$ cat config.mk
export PLATFORM = ihp-sg13g2
export DESIGN_NAME = imu_poll_ctrl
export DESIGN_NICKNAME = d
export VERILOG_FILES = /design/src/rtl/imu_poll_pkg.sv /design/src/rtl/imu_poll_tick.sv /design/src/rtl/imu_poll_ctrl.sv
export SDC_FILE = /design/constraint.sdc
export NUM_CORES = 1
export LEC_CHECK = 0
export ABC_AREA = 1
export BUFFER_PORTS_ARGS = -buffer_cell sg13g2_buf_2
export CAP_MARGIN = 20
export CORE_ASPECT_RATIO = 2
export CORE_MARGIN = 20
export CORE_UTILIZATION = 40
export DETAILED_ROUTE_END_ITERATION = 10
export HOLD_SLACK_MARGIN = 0.1
export PLACE_DENSITY_LB_ADDON = 0.2
export SLEW_MARGIN = 20
export SYNTH_ARGS = -nofsm -noshare
export SYNTH_HDL_FRONTEND = slang
export SYNTH_SLANG_ARGS = --single-unit
$ cat constraint.sdc
create_clock -name clock -period 1.3 [get_ports clock]
set_input_delay 0.065 -clock clock [delete_from_list [all_inputs] [get_ports clock]]
set_output_delay 0.065 -clock clock [all_outputs]
set_load 0.02 [all_outputs]
$ cat src/rtl/imu_poll_pkg.sv
//==============================================================================
// Module   : imu_poll_pkg
// Purpose  : Shared types and constants for the jb_imu poll controller:
//            FSM state encoding, IMU bus geometry and word packing indices.
// Revision : 1.0 - initial release
//==============================================================================
`timescale 1ns/1ps
`default_nettype none

package imu_poll_pkg;

  localparam int IMU_WORDS  = 9;
  localparam int IMU_WORD_W = 16;
  localparam int IMU_BUS_W  = IMU_WORDS * IMU_WORD_W;

  // Word order on the bus, index 0 is the most significant word (roll)
  localparam int IDX_ROLL       = 0;
  localparam int IDX_PITCH      = 1;
  localparam int IDX_YAW        = 2;
  localparam int IDX_ROLL_RATE  = 3;
  localparam int IDX_PITCH_RATE = 4;
  localparam int IDX_YAW_RATE   = 5;
  localparam int IDX_ACCEL_X    = 6;
  localparam int IDX_ACCEL_Y    = 7;
  localparam int IDX_ACCEL_Z    = 8;

  typedef enum logic [2:0] {
    IDLE      = 3'd0,
    WAIT_TICK = 3'd1,
    START     = 3'd2,
    WAIT_DONE = 3'd3,
    LATCH     = 3'd4,
    FAULT     = 3'd5
  } poll_state_t;

  // Extract one 16-bit word from a packed IMU bus by its word index
  function automatic logic [IMU_WORD_W-1:0] imu_word(input logic [IMU_BUS_W-1:0] bus,
                                                    input int idx);
    return bus[(IMU_WORDS-1-idx)*IMU_WORD_W +: IMU_WORD_W];
  endfunction

endpackage

`default_nettype wire

$ cat src/rtl/imu_poll_tick.sv
//==============================================================================
// Module   : imu_poll_tick
// Purpose  : Poll-rate divider. Counts 0..POLL_DIV-1 while enabled and emits a
//            one-cycle tick on the last count; held at zero while disabled.
// Revision : 1.0 - initial release
//==============================================================================
`timescale 1ns/1ps
`default_nettype none

module imu_poll_tick #(
  parameter int POLL_DIV = 50000
) (
  input  logic clock,
  input  logic reset,
  input  logic i_enable,
  output logic o_tick
);

  localparam int                 c_cnt_w = (POLL_DIV > 1) ? $clog2(POLL_DIV) : 1;
  localparam logic [c_cnt_w-1:0] c_last  = c_cnt_w'(POLL_DIV - 1);

  logic [c_cnt_w-1:0] r_count;

  // Free-running divider, parked at zero whenever polling is disabled
  always_ff @(posedge clock or negedge reset) begin
    if (!reset) begin
      r_count <= '0;
    end else if (!i_enable || (r_count == c_last)) begin
      r_count <= '0;
    end else begin
      r_count <= r_count + 1'b1;
    end
  end

  assign o_tick = i_enable && (r_count == c_last);

endmodule

`default_nettype wire

$ cat src/rtl/imu_poll_ctrl.sv
//==============================================================================
// Module   : imu_poll_ctrl
// Purpose  : Periodic scheduler and result latch for jb_imu. Issues start
//            pulses at the poll rate, supervises done with timeout and bounded
//            retry, and snapshots the nine IMU words into a coherent bank.
// Options  : IMU_STALE_CHECK_EN - suppress samples identical to the last one
//            and count them on stale_count.
// Revision : 1.0 - initial release
//==============================================================================
`timescale 1ns/1ps
`default_nettype none

module imu_poll_ctrl
  import imu_poll_pkg::*;
#(
  parameter int POLL_DIV    = 50000,
  parameter int TIMEOUT_CYC = 20000,
  parameter int MAX_RETRY   = 2
) (
  input  logic                 clock,
  input  logic                 reset,
  input  logic                 enable,
  output logic                 imu_start,
  input  logic                 imu_done,
  input  logic [IMU_BUS_W-1:0] imu_data,
  output logic [IMU_BUS_W-1:0] sample,
  output logic                 sample_valid,
  output logic [15:0]          sample_count,
  output logic [7:0]           overrun_count,
  output logic                 busy,
  output logic                 fault
`ifdef IMU_STALE_CHECK_EN
  ,
  output logic [7:0]           stale_count
`endif
);

  localparam int                 c_to_w      = $clog2(TIMEOUT_CYC + 1);
  localparam logic [c_to_w-1:0]  c_to_last   = c_to_w'(TIMEOUT_CYC - 1);
  localparam logic [2:0]         c_max_retry = 3'(MAX_RETRY);

  poll_state_t          r_state;
  poll_state_t          w_next;
  logic [c_to_w-1:0]    r_to_cnt;
  logic [2:0]           r_retry;
  logic [IMU_BUS_W-1:0] r_sample;
  logic                 r_sample_valid;
  logic [15:0]          r_sample_count;
  logic [7:0]           r_overrun;
  logic                 w_tick;
  logic                 w_busy;
  logic                 w_timeout;
  logic                 w_done_seen;
  logic                 w_stale;
  logic                 w_accept;
  logic                 w_retry_now;

  imu_poll_tick #(
    .POLL_DIV (POLL_DIV)
  ) u_tick (
    .clock    (clock),
    .reset    (reset),
    .i_enable (enable),
    .o_tick   (w_tick)
  );

  assign w_busy      = (r_state == START) || (r_state == WAIT_DONE) || (r_state == LATCH);
  assign w_timeout   = (r_to_cnt == c_to_last);
  // Data is captured on the edge that enters LATCH so sample and valid appear together
  assign w_done_seen = (r_state == WAIT_DONE) && imu_done;

`ifdef IMU_STALE_CHECK_EN
  assign w_stale = (imu_data == r_sample) && (r_sample_count != 16'd0);
`else
  assign w_stale = 1'b0;
`endif

  assign w_accept    = w_done_seen && !w_stale;
  assign w_retry_now = (r_state == WAIT_DONE) && !imu_done && w_timeout && enable &&
                       (r_retry < c_max_retry);

  // State register
  always_ff @(posedge clock or negedge reset) begin
    if (!reset) begin
      r_state <= IDLE;
    end else begin
      r_state <= w_next;
    end
  end

  // Next-state logic; a disabled controller still finishes its transaction
  always_comb begin
    w_next = r_state;
    case (r_state)
      IDLE:      if (enable) w_next = WAIT_TICK;
      WAIT_TICK: begin
        if (!enable)     w_next = IDLE;
        else if (w_tick) w_next = START;
      end
      START:     w_next = WAIT_DONE;
      WAIT_DONE: begin
        if (imu_done)         w_next = LATCH;
        else if (w_timeout) begin
          if (!enable)        w_next = IDLE;
          else if (w_retry_now) w_next = START;
          else                w_next = FAULT;
        end
      end
      LATCH:     w_next = enable ? WAIT_TICK : IDLE;
      FAULT:     if (!enable) w_next = IDLE;
      default:   w_next = IDLE;
    endcase
  end

  // Timeout counter: cleared on every start, advances while waiting for done
  always_ff @(posedge clock or negedge reset) begin
    if (!reset) begin
      r_to_cnt <= '0;
    end else if (r_state == START) begin
      r_to_cnt <= '0;
    end else if ((r_state == WAIT_DONE) && !imu_done) begin
      r_to_cnt <= r_to_cnt + 1'b1;
    end
  end

  // Retry budget: refilled after a successful latch or on return to idle
  always_ff @(posedge clock or negedge reset) begin
    if (!reset) begin
      r_retry <= '0;
    end else if ((r_state == IDLE) || (r_state == LATCH)) begin
      r_retry <= '0;
    end else if (w_retry_now) begin
      r_retry <= r_retry + 1'b1;
    end
  end

  // Sample bank: all 144 bits load together with the valid strobe and count
  always_ff @(posedge clock or negedge reset) begin
    if (!reset) begin
      r_sample       <= '0;
      r_sample_valid <= 1'b0;
      r_sample_count <= '0;
    end else begin
      r_sample_valid <= w_accept;
      if (w_accept) begin
        r_sample       <= imu_data;
        r_sample_count <= r_sample_count + 16'd1;
      end
    end
  end

  // Overrun counter: ticks arriving mid-transaction are dropped and counted
  always_ff @(posedge clock or negedge reset) begin
    if (!reset) begin
      r_overrun <= '0;
    end else if (w_tick && w_busy && (r_overrun != 8'hFF)) begin
      r_overrun <= r_overrun + 8'd1;
    end
  end

`ifdef IMU_STALE_CHECK_EN
  logic [7:0] r_stale_count;

  // Stale counter: completed transactions whose data repeated the held sample
  always_ff @(posedge clock or negedge reset) begin
    if (!reset) begin
      r_stale_count <= '0;
    end else if (w_done_seen && w_stale && (r_stale_count != 8'hFF)) begin
      r_stale_count <= r_stale_count + 8'd1;
    end
  end

  assign stale_count = r_stale_count;
`endif

  assign imu_start     = (r_state == START);
  assign busy          = w_busy;
  assign fault         = (r_state == FAULT);
  assign sample        = r_sample;
  assign sample_valid  = r_sample_valid;
  assign sample_count  = r_sample_count;
  assign overrun_count = r_overrun;

endmodule

`default_nettype wire

==> After elaboration in Yosys (flattened, before gate mapping) <==
Cells that the tools add are included.
{ "word_totals": {"register_bits": 206, "in_bits": 148, "output_inout_bits": 172, "word_cells": 59} }
{ "classes": {"add_sub_neg": 5, "magnitude_cmp": 1, "n_eq_ne": 12, "n_mux": 15, "n_reduce_logical": 18} }
{ "op_table": {"columns": ["operator", "count"], "rows": [
  ["adder 16 x 1 -> 16 bit, second input constant", 2],
  ["two-way mux 15 bit", 2],
  ["two-way mux 3 bit", 10],
  ["one-hot mux 3 bit (6 select lines)", 1],
  ["== test 16 bit, second input constant", 1],
  ["two-way mux 16 bit", 1],
  ["adder 15 x 1 -> 15 bit, second input constant", 1],
  ["== test 15 bit, second input constant", 1],
  ["adder 8 x 1 -> 8 bit, second input constant", 1],
  ["logical AND 1 bit", 8],
  ["!= test 8 bit, second input constant", 1],
  ["== test 3 x 2 -> 1 bit, second input constant", 2],
  ["== test 3 bit, second input constant", 2],
  ["!= test 3 bit, second input constant", 2],
  ["logical OR 1 bit", 4],
  ["!= test 2 bit, second input constant", 2],
  ["AND reduction 4 bit", 1],
  ["nonzero test 2 bit", 2],
  ["adder 3 x 1 -> 3 bit, second input constant", 1],
  ["== test 3 x 1 -> 1 bit, second input constant", 1],
  ["logical NOT 3 bit", 1],
  ["< comparator 3 x 2 -> 1 bit, second input constant", 1],
  ["logical NOT 1 bit", 2],
  ["two-way mux 1 bit", 1]
]} }

==> Logic depth before layout (Yosys ltp) <==
Gate-level depths: netlist (run 1).
{ "logic_depth": {"ltp_word": 10, "depth_mapped": 14, "mapped_depth_nobuf": 13} }

==> Cells and area by module <==
From an unflattened synthesis (run 1), not the netlist that was laid out.
{ "hier_totals": {"hier_cells": 628, "area_unflattened_um2": 15161.1} }
{ "by_module_without_submodules": {"columns": ["module", "n_inst", "cells_per_inst", "area_each_um2", "seq_area_each_um2"], "rows": [
  ["imu_poll_ctrl", 1, 543, 13804.0, 9307.9],
  ["imu_poll_tick", 1, 85, 1357.2, 783.8]
]} }

==> Worst setup path after synthesis (run 1) <==
Ideal clock, no wire load.
{ "synth_path": {"path_kind": "register -> register", "start": "reg r_state[1]", "end": "reg r_sample_count[11], in the netlist sample_count[11]", "setup_time_ns": 0.125, "arrival_time_ns": 1.265, "required_time_ns": 1.175, "path_slack_ns": -0.090, "stages_incl_launch_ff": 15, "path_buffers": 1, "synth_period_minus_slack_ns": 1.390, "cell_sequence": "dfrbpq_1 -> inv_4 -> nor2_2 -> nand3_1 -> buf_4 -> inv_4 -> nand2_1 -> nor2_2 -> and2_1 -> nand2_1 -> nor2_1 -> nand2_1 -> nor2b_1 -> nand2_1 -> xnor2_1"} }
{ "synth_between": {"elab_chain_len": 2} }
{ "synth_rtl": {"columns": ["element", "line_no", "source"], "rows": [
  ["start: declaration", "imu_poll_ctrl.sv:42", "poll_state_t r_state;"],
  ["start signal: assignment", "imu_poll_ctrl.sv:87", "r_state <= w_next;"],
  ["== test 3 x 2 -> 1 bit", "imu_poll_ctrl.sv:70", "assign w_done_seen = (r_state == WAIT_DONE) && imu_done;"],
  ["logical AND 1 bit", "imu_poll_ctrl.sv:70", null],
  ["net w_accept", "imu_poll_ctrl.sv:55", "logic w_accept;"],
  ["end signal: assignment", "imu_poll_ctrl.sv:147", "r_sample_count <= r_sample_count + 16'd1;"],
  ["end: declaration", "imu_poll_ctrl.sv:48", "logic [15:0] r_sample_count;"]
]} }
The timed path passes the listed nets, and every way through them passes these cells.
A chain may end at the register's enable or synchronous reset.

==> Final worst setup path (run 1) <==
{ "layout_path": {"start": "reg r_state[1]", "end": "reg r_to_cnt[14]"} }
{ "layout_between": {"elab_chain_len": 3, "word_cells_on_any_way": 5, "classes_between": "2 x eq/ne; 1 x mux; 2 x reduce/logical"} }
{ "layout_rtl": {"columns": ["element", "line_no", "source"], "rows": [
  ["== test 3 x 2 -> 1 bit", "imu_poll_ctrl.sv:121", "end else if ((r_state == WAIT_DONE) && !imu_done) begin"],
  ["logical AND 1 bit", "imu_poll_ctrl.sv:121", null],
  ["nonzero test 2 bit (no source line)", null, null],
  ["end signal: assignment", "imu_poll_ctrl.sv:122", "r_to_cnt <= r_to_cnt + 1'b1;"],
  ["end: declaration", "imu_poll_ctrl.sv:44", "logic [c_to_w-1:0] r_to_cnt;"]
]} }
Several ways; a longest one is shown, not always the timed one.

==> impl_metrics.toml, run 1 <==
[run_status]
status = "finished with violations"
violations = "negative setup slack"

[pwr]
power_leakage_nw = 1080
ir_drop_mv = 12.6
power_per_cell_area_nw_per_um2 = 1050

[sta]
fin_hold_ws_ns = 0.165
skew_ns = 0.00675
tightestPinTransition_ns = 0.251
slew_headroom = 0.900
drv_fanout = 0
finalSetupViolations = 6
fin_crit_sh = 1.03
fmax_mhz = 746
grt_setup_unrepaired = "yes"
period_minus_slack_ns = 1.34
drv_slew = 0
setup_slack_ns = -0.0413
finalHoldViolations = 0

[synthesis]
synthCells = 624
synth_cell_type_count = 26
ys_warn_count = 1
yosysTopAreaCell = "dfrbpq_1"
synth_area_leaders = "dfrbpq_1, mux2_1, nor3_1"
synth.avg_cell_area_um2 = 24.1
synth_area_um2 = 15100
syn_nets = 772
synth_top_cell_area_share = 0.670
yosysSeqAreaShare = 0.670
synth-seq-cells = 206

[critical_path]
crit_top_cell = "nor2_2"
crit_required_ns = 1.49
crit_type = "reg -> reg"
path_cells = "inv_4 -> nor2_2 -> nand3_1 -> buf_4 -> nor2_2 -> nand2_2 -> nor2b_2 -> nand4_1 -> nor4_2 -> nand3_1 -> nand2_1 -> nor2_2"
crit_fanout = 4
arrival_ns = 1.53
cp-end-kind = "flip-flop"
max_stage_delay_ns = 0.20
slowest_stage = "nor4_2"
r2r_slack_ns = -0.04
cp-start-kind = "flip-flop"

[clock_network]
htreeDepth = 2
cts_tree = "built"
path_clk_slew_ns = 0.03
insertion_delay_ns = 0.30
clock-sinks = 206
root_buffer = "buf_8"
cts_buffer_depth = 3
numCtsBuffers = 31

[drt]
dr.pass1.iters = 4
wl_per_cell_um = 31.5
routed_wl_mm = 39.9
drc = 0
via_count = 6959
drt_iter0_drc = 316
viasPerCell = 5.49
detail-route-antenna-nets = 0

[grt]
grt_max_degree = 9
grt.metal4_usage = 0.00227
grt_pass1_vias = 7403
grtUsagemetal2 = 0.239
grt_pass1_wl_mm = 57.5
grt_busiest_layer = "Metal2"
track_usage = 0.0925
grt_antenna_before_repair = 0
grt_use_metal3 = 0.140
overflow = 0

[floorplanning]
fp.dieArea_um2 = 55700
initial_core_util = 0.410
die_h_um = 314
core_area_um2 = 36700
boundaryPins = 320
die_w_um = 177
num_rows = 71
tap_cells = 0

[hold_path]
hold_class = "in -> reg"

[layout]
area_growth_pct = 53.9
multi_input_area_um2 = 4680
register_area_um2 = 10100
nets = 1414
diodes = 0
utilization = 0.631
drive_gt1_frac = 0.363
final_common_cell = "buf_2"
fill_cells = 1665
layout_common_cells = "buf_2, dfrbpq_1, dlygate4sd3_1"

[place]
port_buffers = 319
hpwl_mm = 28.6
place_congestion = 0.602

[run]
drv_cap = 0
cells in the mapped netlist:
library cell  instances
a21o_1                2
a21oi_1              14
and2_1                3
and3_1                2
buf_1                18
buf_4                 2
buf_8                 1
dfrbpq_1            206
inv_1                52
inv_4                 2
mux2_1              144
nand2_1              27
nand2_2               3
nand2b_1              1
nand3_1               9
nand4_1              10
nor2_1               47
nor2_2                4
nor2b_1               5
nor2b_2               4
nor3_1               39
nor4_1                5
nor4_2                1
o21ai_1               3
xnor2_1              13
xor2_1                7
sequential cells by signal, summed over array words and instances (netlist names):
name	count
sample	144
u_tick.r_count	16
r_state	3
sample_count	16
overrun_count	8
r_retry	3
r_to_cnt	15
sample_valid	1
layout make-up:
type                       instances  area share
clock inverter                     1    0.000313
timing repair buffer             630       0.288
multi-input combinational        343       0.202
inverter                          54      0.0135
clock buffer                      33      0.0599
sequential                       206       0.436
cells by family after synthesis:
group,after synthesis,synth area share
multiplexers,144,0.174
AND/OR/NAND/NOR,160,0.0924
AO/OA/AOI/OAI,19,0.0119
buffers and inverters,75,0.0324
flip-flops,206,0.670
XOR/XNOR,20,0.0193
metal layers:
metal | up-vias | wire, um
Metal5 | - | 0
Metal2 | 3276 | 21300
Metal3 | 94 | 17900
Metal4 | 0 | 748
Metal1 | 3589 | -
critical path, delay by kind of cell, from the launching register on:
| kind | cells | cell delay, ns |
|---|---|---|
| simple gates | 10 | 0.91 |
| flops | 1 | 0.19 |
| buf+inv | 2 | 0.14 |
worst paths after layout:
check,end,depth (start not counted),startpoint
worst max-delay path,r_to_cnt[14]$_DFFE_PN0P_,12,r_state[1]$_DFFE_PN0P_
min in group asynchronous,sample_count[11]$_DFFE_PN0P_,2,reset
max in group asynchronous,u_tick.r_count[5]$_DFF_PN0_,5,reset
worst min register to register,r_retry[2]$_DFFE_PN0P_,2,r_retry[2]$_DFFE_PN0P_
worst max register to register,r_to_cnt[14]$_DFFE_PN0P_,12,r_state[1]$_DFFE_PN0P_
worst min-delay path,sample_valid$_DFF_PN0_,5,imu_done
power breakdown:
group	total, mW	switching (mW)	internal, mW
clock	5.25	1.86	3.40
combinational	6.38	3.28	3.10
sequential	12.6	0.810	11.8
total	24.2	5.95	18.3
what timing repair did:
| action | in CTS | in global routing |
|---|---|---|
| setup buffers | 3 | 24 |
| pin swaps | 6 | 16 |
| hold buffers | 146 | 0 |
| resized for setup | 20 | 61 |
| setup endpoints to repair | 45 | 120 |
| hold endpoints to repair | 150 | 0 |
stage by stage:
stage / power, mW / std cells / setup slack [ns] / instance area, um2 / TNS (ns)
6_report: 24.2 / 1267 / -0.0413 / 23200 / -0.119
5_1_grt: 25.0 / 1267 / -0.164 / 23200 / -2.21
4_1_cts: 24.0 / 1245 / -0.0248 / 22800 / -0.0555
3_5_place_dp: 18.4 / 1062 / -0.0663 / 18900 / -1.18
3_3_place_gp: 18.4 / 1062 / -0.0189 / 18900 / -0.0513
2_1_floorplan: 15.6 / 624 / -0.0310 / 15100 / -0.0528
(Power assumes the default switching activity.)
==> run 2: changes to the inputs <==
--- a/config.mk
+++ b/config.mk
@@ -9,7 +9,6 @@
 export BUFFER_PORTS_ARGS = -buffer_cell sg13g2_buf_2
 export CAP_MARGIN = 20
 export CORE_ASPECT_RATIO = 2
-export CORE_MARGIN = 20
 export CORE_UTILIZATION = 40
 export DETAILED_ROUTE_END_ITERATION = 10
 export HOLD_SLACK_MARGIN = 0.1
==> impl_metrics.toml, run 2 (same netlist as run 1, synthesis figures left out) <==
[run_status]
status = "finished with violations"
violations = "negative setup slack"

[place]
place_congestion = 0.536
preCtsSetupSlack_ns = -0.126
port_buffers = 319
dp_cells = 1086
hpwl_mm = 27.8

[critical_path]
arrival_ns = 1.52
crit_type = "reg -> reg"
path_cells = "inv_4 -> nor2_2 -> nand3_1 -> nor2_2 -> nand2_2 -> nor2b_2 -> nand4_1 -> buf_2 -> nor3_2 -> buf_1 -> nor3_1"
slowest_stage = "dfrbpq_2"
cp-end-kind = "flip-flop"
crit_buf_inv = 3
cp-start-kind = "flip-flop"
crit_required_ns = 1.48
critPathTopFamily = "simple AND/OR/NAND/NOR gates"
rr_worst_depth = 11
max_stage_delay_ns = 0.19
worst-path-stages = 11
crit_fanout = 4
crit_top_cell = "nor2_2"

[clock_network]
clock-sinks = 206
insertion_delay_ns = 0.30
root_buffer = "buf_8"
cts_buffer_depth = 3
cts_tree = "built"
htreeDepth = 2
path_clk_slew_ns = 0.03
numCtsBuffers = 31

[floorplanning]
core_area_um2 = 37200
die_w_um = 172
initial_core_util = 0.404
num_rows = 72
boundaryPins = 320
tap_cells = 0
fp.dieArea_um2 = 53300
die_h_um = 309

[drt]
wl_per_cell_um = 30.4
drt_iter0_drc = 336
dr.pass1.iters = 6
routed_wl_mm = 39.1
detail-route-antenna-nets = 0
viasPerCell = 5.41
via_count = 6969
drc = 0

[layout]
area_growth_pct = 55.0
finalNonFillerCells = 1288
final_common_cell = "buf_2"
utilization = 0.627
drive_gt1_frac = 0.366
largest_reg_flops = 144
nets = 1435
diodes = 0
layout_common_cells = "buf_2, dfrbpq_1, dlygate4sd3_1"

[sta]
setup_slack_ns = -0.0440
skew_ns = 0.00706
fin_crit_sh = 1.03
period_minus_slack_ns = 1.34
finalSetupViolations = 5
tightestPinTransition_ns = 0.245
drv_fanout = 0
grt_setup_unrepaired = "yes"
slew_headroom = 0.902
finalHoldViolations = 0
fmax_mhz = 744
fin_tns_setup_ns = -0.130
drv_slew = 0

[hold_path]
hold_class = "in -> reg"
holdPathStages = 5

[pwr]
ir_drop_mv = 38.1
power_per_cell_area_nw_per_um2 = 1030
power_leakage_nw = 1100

[grt]
grtUsagemetal2 = 0.248
track_usage = 0.0934
grt_pass1_wl_mm = 56.1
overflow = 0
grt_use_metal3 = 0.134
grt.metal4_usage = 0.00275
grt_max_degree = 9
grt_pass1_vias = 7389
grt_busiest_layer = "Metal2"
grt_antenna_before_repair = 0

[run]
drv_cap = 0
## run 2: layer usage
layer	wire length, um	part of all wire
Metal2	22300	0.57
Metal3	16000	0.41
Metal4	852	0.022
Metal5	53	0.0014
## run 2: path summary, 6_finish.rpt
path / startpoint / end / slack (ns)
max in group asynchronous: reset / sample[70]$_DFFE_PN0P_ / 0.61
worst max register to register: r_state[1]$_DFFE_PN0P_ / r_to_cnt[11]$_DFFE_PN0P_ / -0.04
worst max-delay path: r_state[1]$_DFFE_PN0P_ / r_to_cnt[11]$_DFFE_PN0P_ / -0.04
worst min register to register: r_retry[2]$_DFFE_PN0P_ / r_retry[2]$_DFFE_PN0P_ / 0.29
min in group asynchronous: reset / sample[141]$_DFFE_PN0P_ / 0.17
worst min-delay path: imu_done / sample_valid$_DFF_PN0_ / 0.16
## run 2: area by class of cell
cell class	instances	area (um2)
timing repair buffer	651	6850
fill	1701	13900
sequential	206	10100
multi-input combinational	343	4680
clock buffer	33	1390
inverter	54	310
clock inverter	1	7.26
## run 2: report_power, final
| group | switching (mW) | internal, mW |
|---|---|---|
| Sequential | 0.795 | 11.8 |
| Clock | 1.84 | 3.39 |
| Combinational | 3.18 | 3.09 |
| Total | 5.81 | 18.3 |
## run 2: per-stage QoR
step                      power, mW  cell area, um2  hold slack, ns
after floorplan                15.6           15100           0.162
after global placement         18.4           19100           0.256
after detailed placement       18.4           19100           0.258
after CTS                      24.0           23000           0.117
after global routing           24.9           23300           0.137
final                          24.1           23300           0.156
## run 2: worst reg2reg max path: stages, from the launching register on
cell,delay [ns]
dfrbpq_2,0.19
inv_4,0.03
nor2_2,0.08
nand3_1,0.14
nor2_2,0.09
nand2_2,0.06
nor2b_2,0.05
nand4_1,0.16
buf_2,0.14
nor3_2,0.12
buf_1,0.10
nor3_1,0.04
## run 2: what timing repair did
action                     4_1_cts  5_1_grt
hold endpoints to repair       148        0
resized for setup               23       60
pin swaps                        5       20
hold buffers                   145        0
setup endpoints to repair      114      109
setup buffers                    5       18
==> run 3: changes to the inputs <==
==> constraint.sdc (replaced) <==
create_clock -name clock -period 1.3 [get_ports clock]
set_input_delay 0.195 -clock clock [delete_from_list [all_inputs] [get_ports clock]]
set_output_delay 0.195 -clock clock [all_outputs]
set_load 0.02 [all_outputs]
==> impl_metrics.toml, run 3 (same netlist as run 1, synthesis figures left out) <==
[critical_path]
crit_fanout = 4
crit_required_ns = 1.46
cp-start-kind = "flip-flop"
cp-end-kind = "flip-flop"
rr_worst_depth = 14
arrival_ns = 1.51
crit_type = "reg -> reg"

[hold_path]
hold_class = "in -> reg"
holdPathStages = 3

[floorplanning]
core_area_um2 = 37200
die_w_um = 172
tap_cells = 0
num_rows = 72
fp.dieArea_um2 = 53300
die_h_um = 309
boundaryPins = 320
initial_core_util = 0.404

[sta]
grt_setup_unrepaired = "yes"
skew_ns = 0.00549
slew_headroom = 0.912
period_minus_slack_ns = 1.34
finalSetupViolations = 9
drv_fanout = 0
setup_slack_ns = -0.0422
fin_hold_ws_ns = 0.164
fin_crit_sh = 1.03
tightestPinTransition_ns = 0.220
drv_slew = 0
finalHoldViolations = 0
fmax_mhz = 745

[layout]
layout_common_cells = "buf_2, dfrbpq_1, mux2_1, dlygate4sd3_1, buf_1"
multi_input_area_um2 = 4690
final_common_cell = "buf_2"
fill_cells = 1691
fin_area_um2 = 23600
largest_reg_flops = 144
diodes = 0
area_growth_pct = 56.5
register_area_um2 = 10100
drive_gt1_frac = 0.375
nets = 1431

[place]
port_buffers = 319
dpl_cell_area_um2 = 19100
hpwl_mm = 27.7
place_congestion = 0.541

[clock_network]
numCtsBuffers = 31
cts_buffer_depth = 3
cts_tree = "built"
htreeDepth = 2
clock-sinks = 206
path_clk_slew_ns = 0.03
root_buffer = "buf_8"
insertion_delay_ns = 0.30

[drt]
detail-route-antenna-nets = 0
dr.pass1.iters = 4
drc = 0
viasPerCell = 5.39
drt_iter0_drc = 329
via_count = 6920
routed_wl_mm = 39.0
wl_per_cell_um = 30.4

[pwr]
power_per_cell_area_nw_per_um2 = 1030
power_mw = 24.3
ir_drop_mv = 20.8
power_leakage_nw = 1090

[grt]
grt_antenna_before_repair = 0
grt_max_degree = 9
grt_pass1_wl_mm = 56.6
track_usage = 0.0944
grt_pass1_vias = 7340
overflow = 0

[run_status]
status = "finished with violations"
violations = "negative setup slack"

[run]
drv_cap = 0
==> run 3: power by group <==
group	total (mW)	switching (mW)	internal, mW
Combinational	6.47	3.24	3.23
Clock	5.21	1.81	3.40
Sequential	12.6	0.811	11.8
Total	24.3	5.86	18.4
==> run 3: layout make-up <==
| type | instances | share of cell area |
|---|---|---|
| inverter | 54 | 0.0133 |
| multi-input combinational | 343 | 0.199 |
| clock buffer | 33 | 0.0589 |
| clock inverter | 1 | 0.000308 |
| sequential | 206 | 0.429 |
| timing repair buffer | 647 | 0.300 |
==> run 3: repair_timing <==
action	CTS	global route
setup endpoints to repair	114	151
pin swaps	14	31
resized for setup	42	67
setup buffers	19	24
hold buffers	144	0
hold endpoints to repair	144	0
==> run 3: worst paths after layout <==
check,startpoint,endpoint,slack [ns]
min reg2reg,r_retry[2]$_DFFE_PN0P_,r_retry[2]$_DFFE_PN0P_,0.28
max reg2reg,u_tick.r_count[1]$_DFF_PN0_,u_tick.r_count[13]$_DFF_PN0_,-0.04
max in group asynchronous,reset,sample[137]$_DFFE_PN0P_,0.63
min,enable,r_state[0]$_DFFE_PN0P_,0.16
min in group asynchronous,reset,sample_count[11]$_DFFE_PN0P_,0.32
max,u_tick.r_count[1]$_DFF_PN0_,u_tick.r_count[13]$_DFF_PN0_,-0.04
==> run 3: metal layers <==
metal,share of wire,vias up,global-route usage,wire [um]
Metal1,-,3615,-,-
Metal2,0.58,3219,0.252,22500
Metal3,0.41,81,0.134,15900
Metal5,0.00031,-,0,12
Metal4,0.015,5,0.00225,596
==> run 3: through the flow <==
stage               setup TNS, ns  instances  utilization  worst slack, ns
floorplan                 -0.0528        624            -          -0.0310
global placement            -6.64       1073        0.512           -0.119
detailed placement          -8.09       1073        0.512           -0.138
CTS                        -0.299       1269        0.621          -0.0623
global route                -3.59       1284        0.633           -0.174
finish                     -0.185       1284        0.633          -0.0422
==> run 3: critical path, stage by stage (launching register included) <==
cell	delay [ns]
dfrbpq_2	0.19
nand2_2	0.06
nor2b_2	0.07
nand2_2	0.06
nor2b_2	0.07
nand3_1	0.09
buf_1	0.09
nor2_2	0.09
and2_1	0.12
nand2_2	0.06
nor2b_2	0.07
nand2_2	0.06
nor2_2	0.07
nor2_1	0.04
nor3_1	0.07
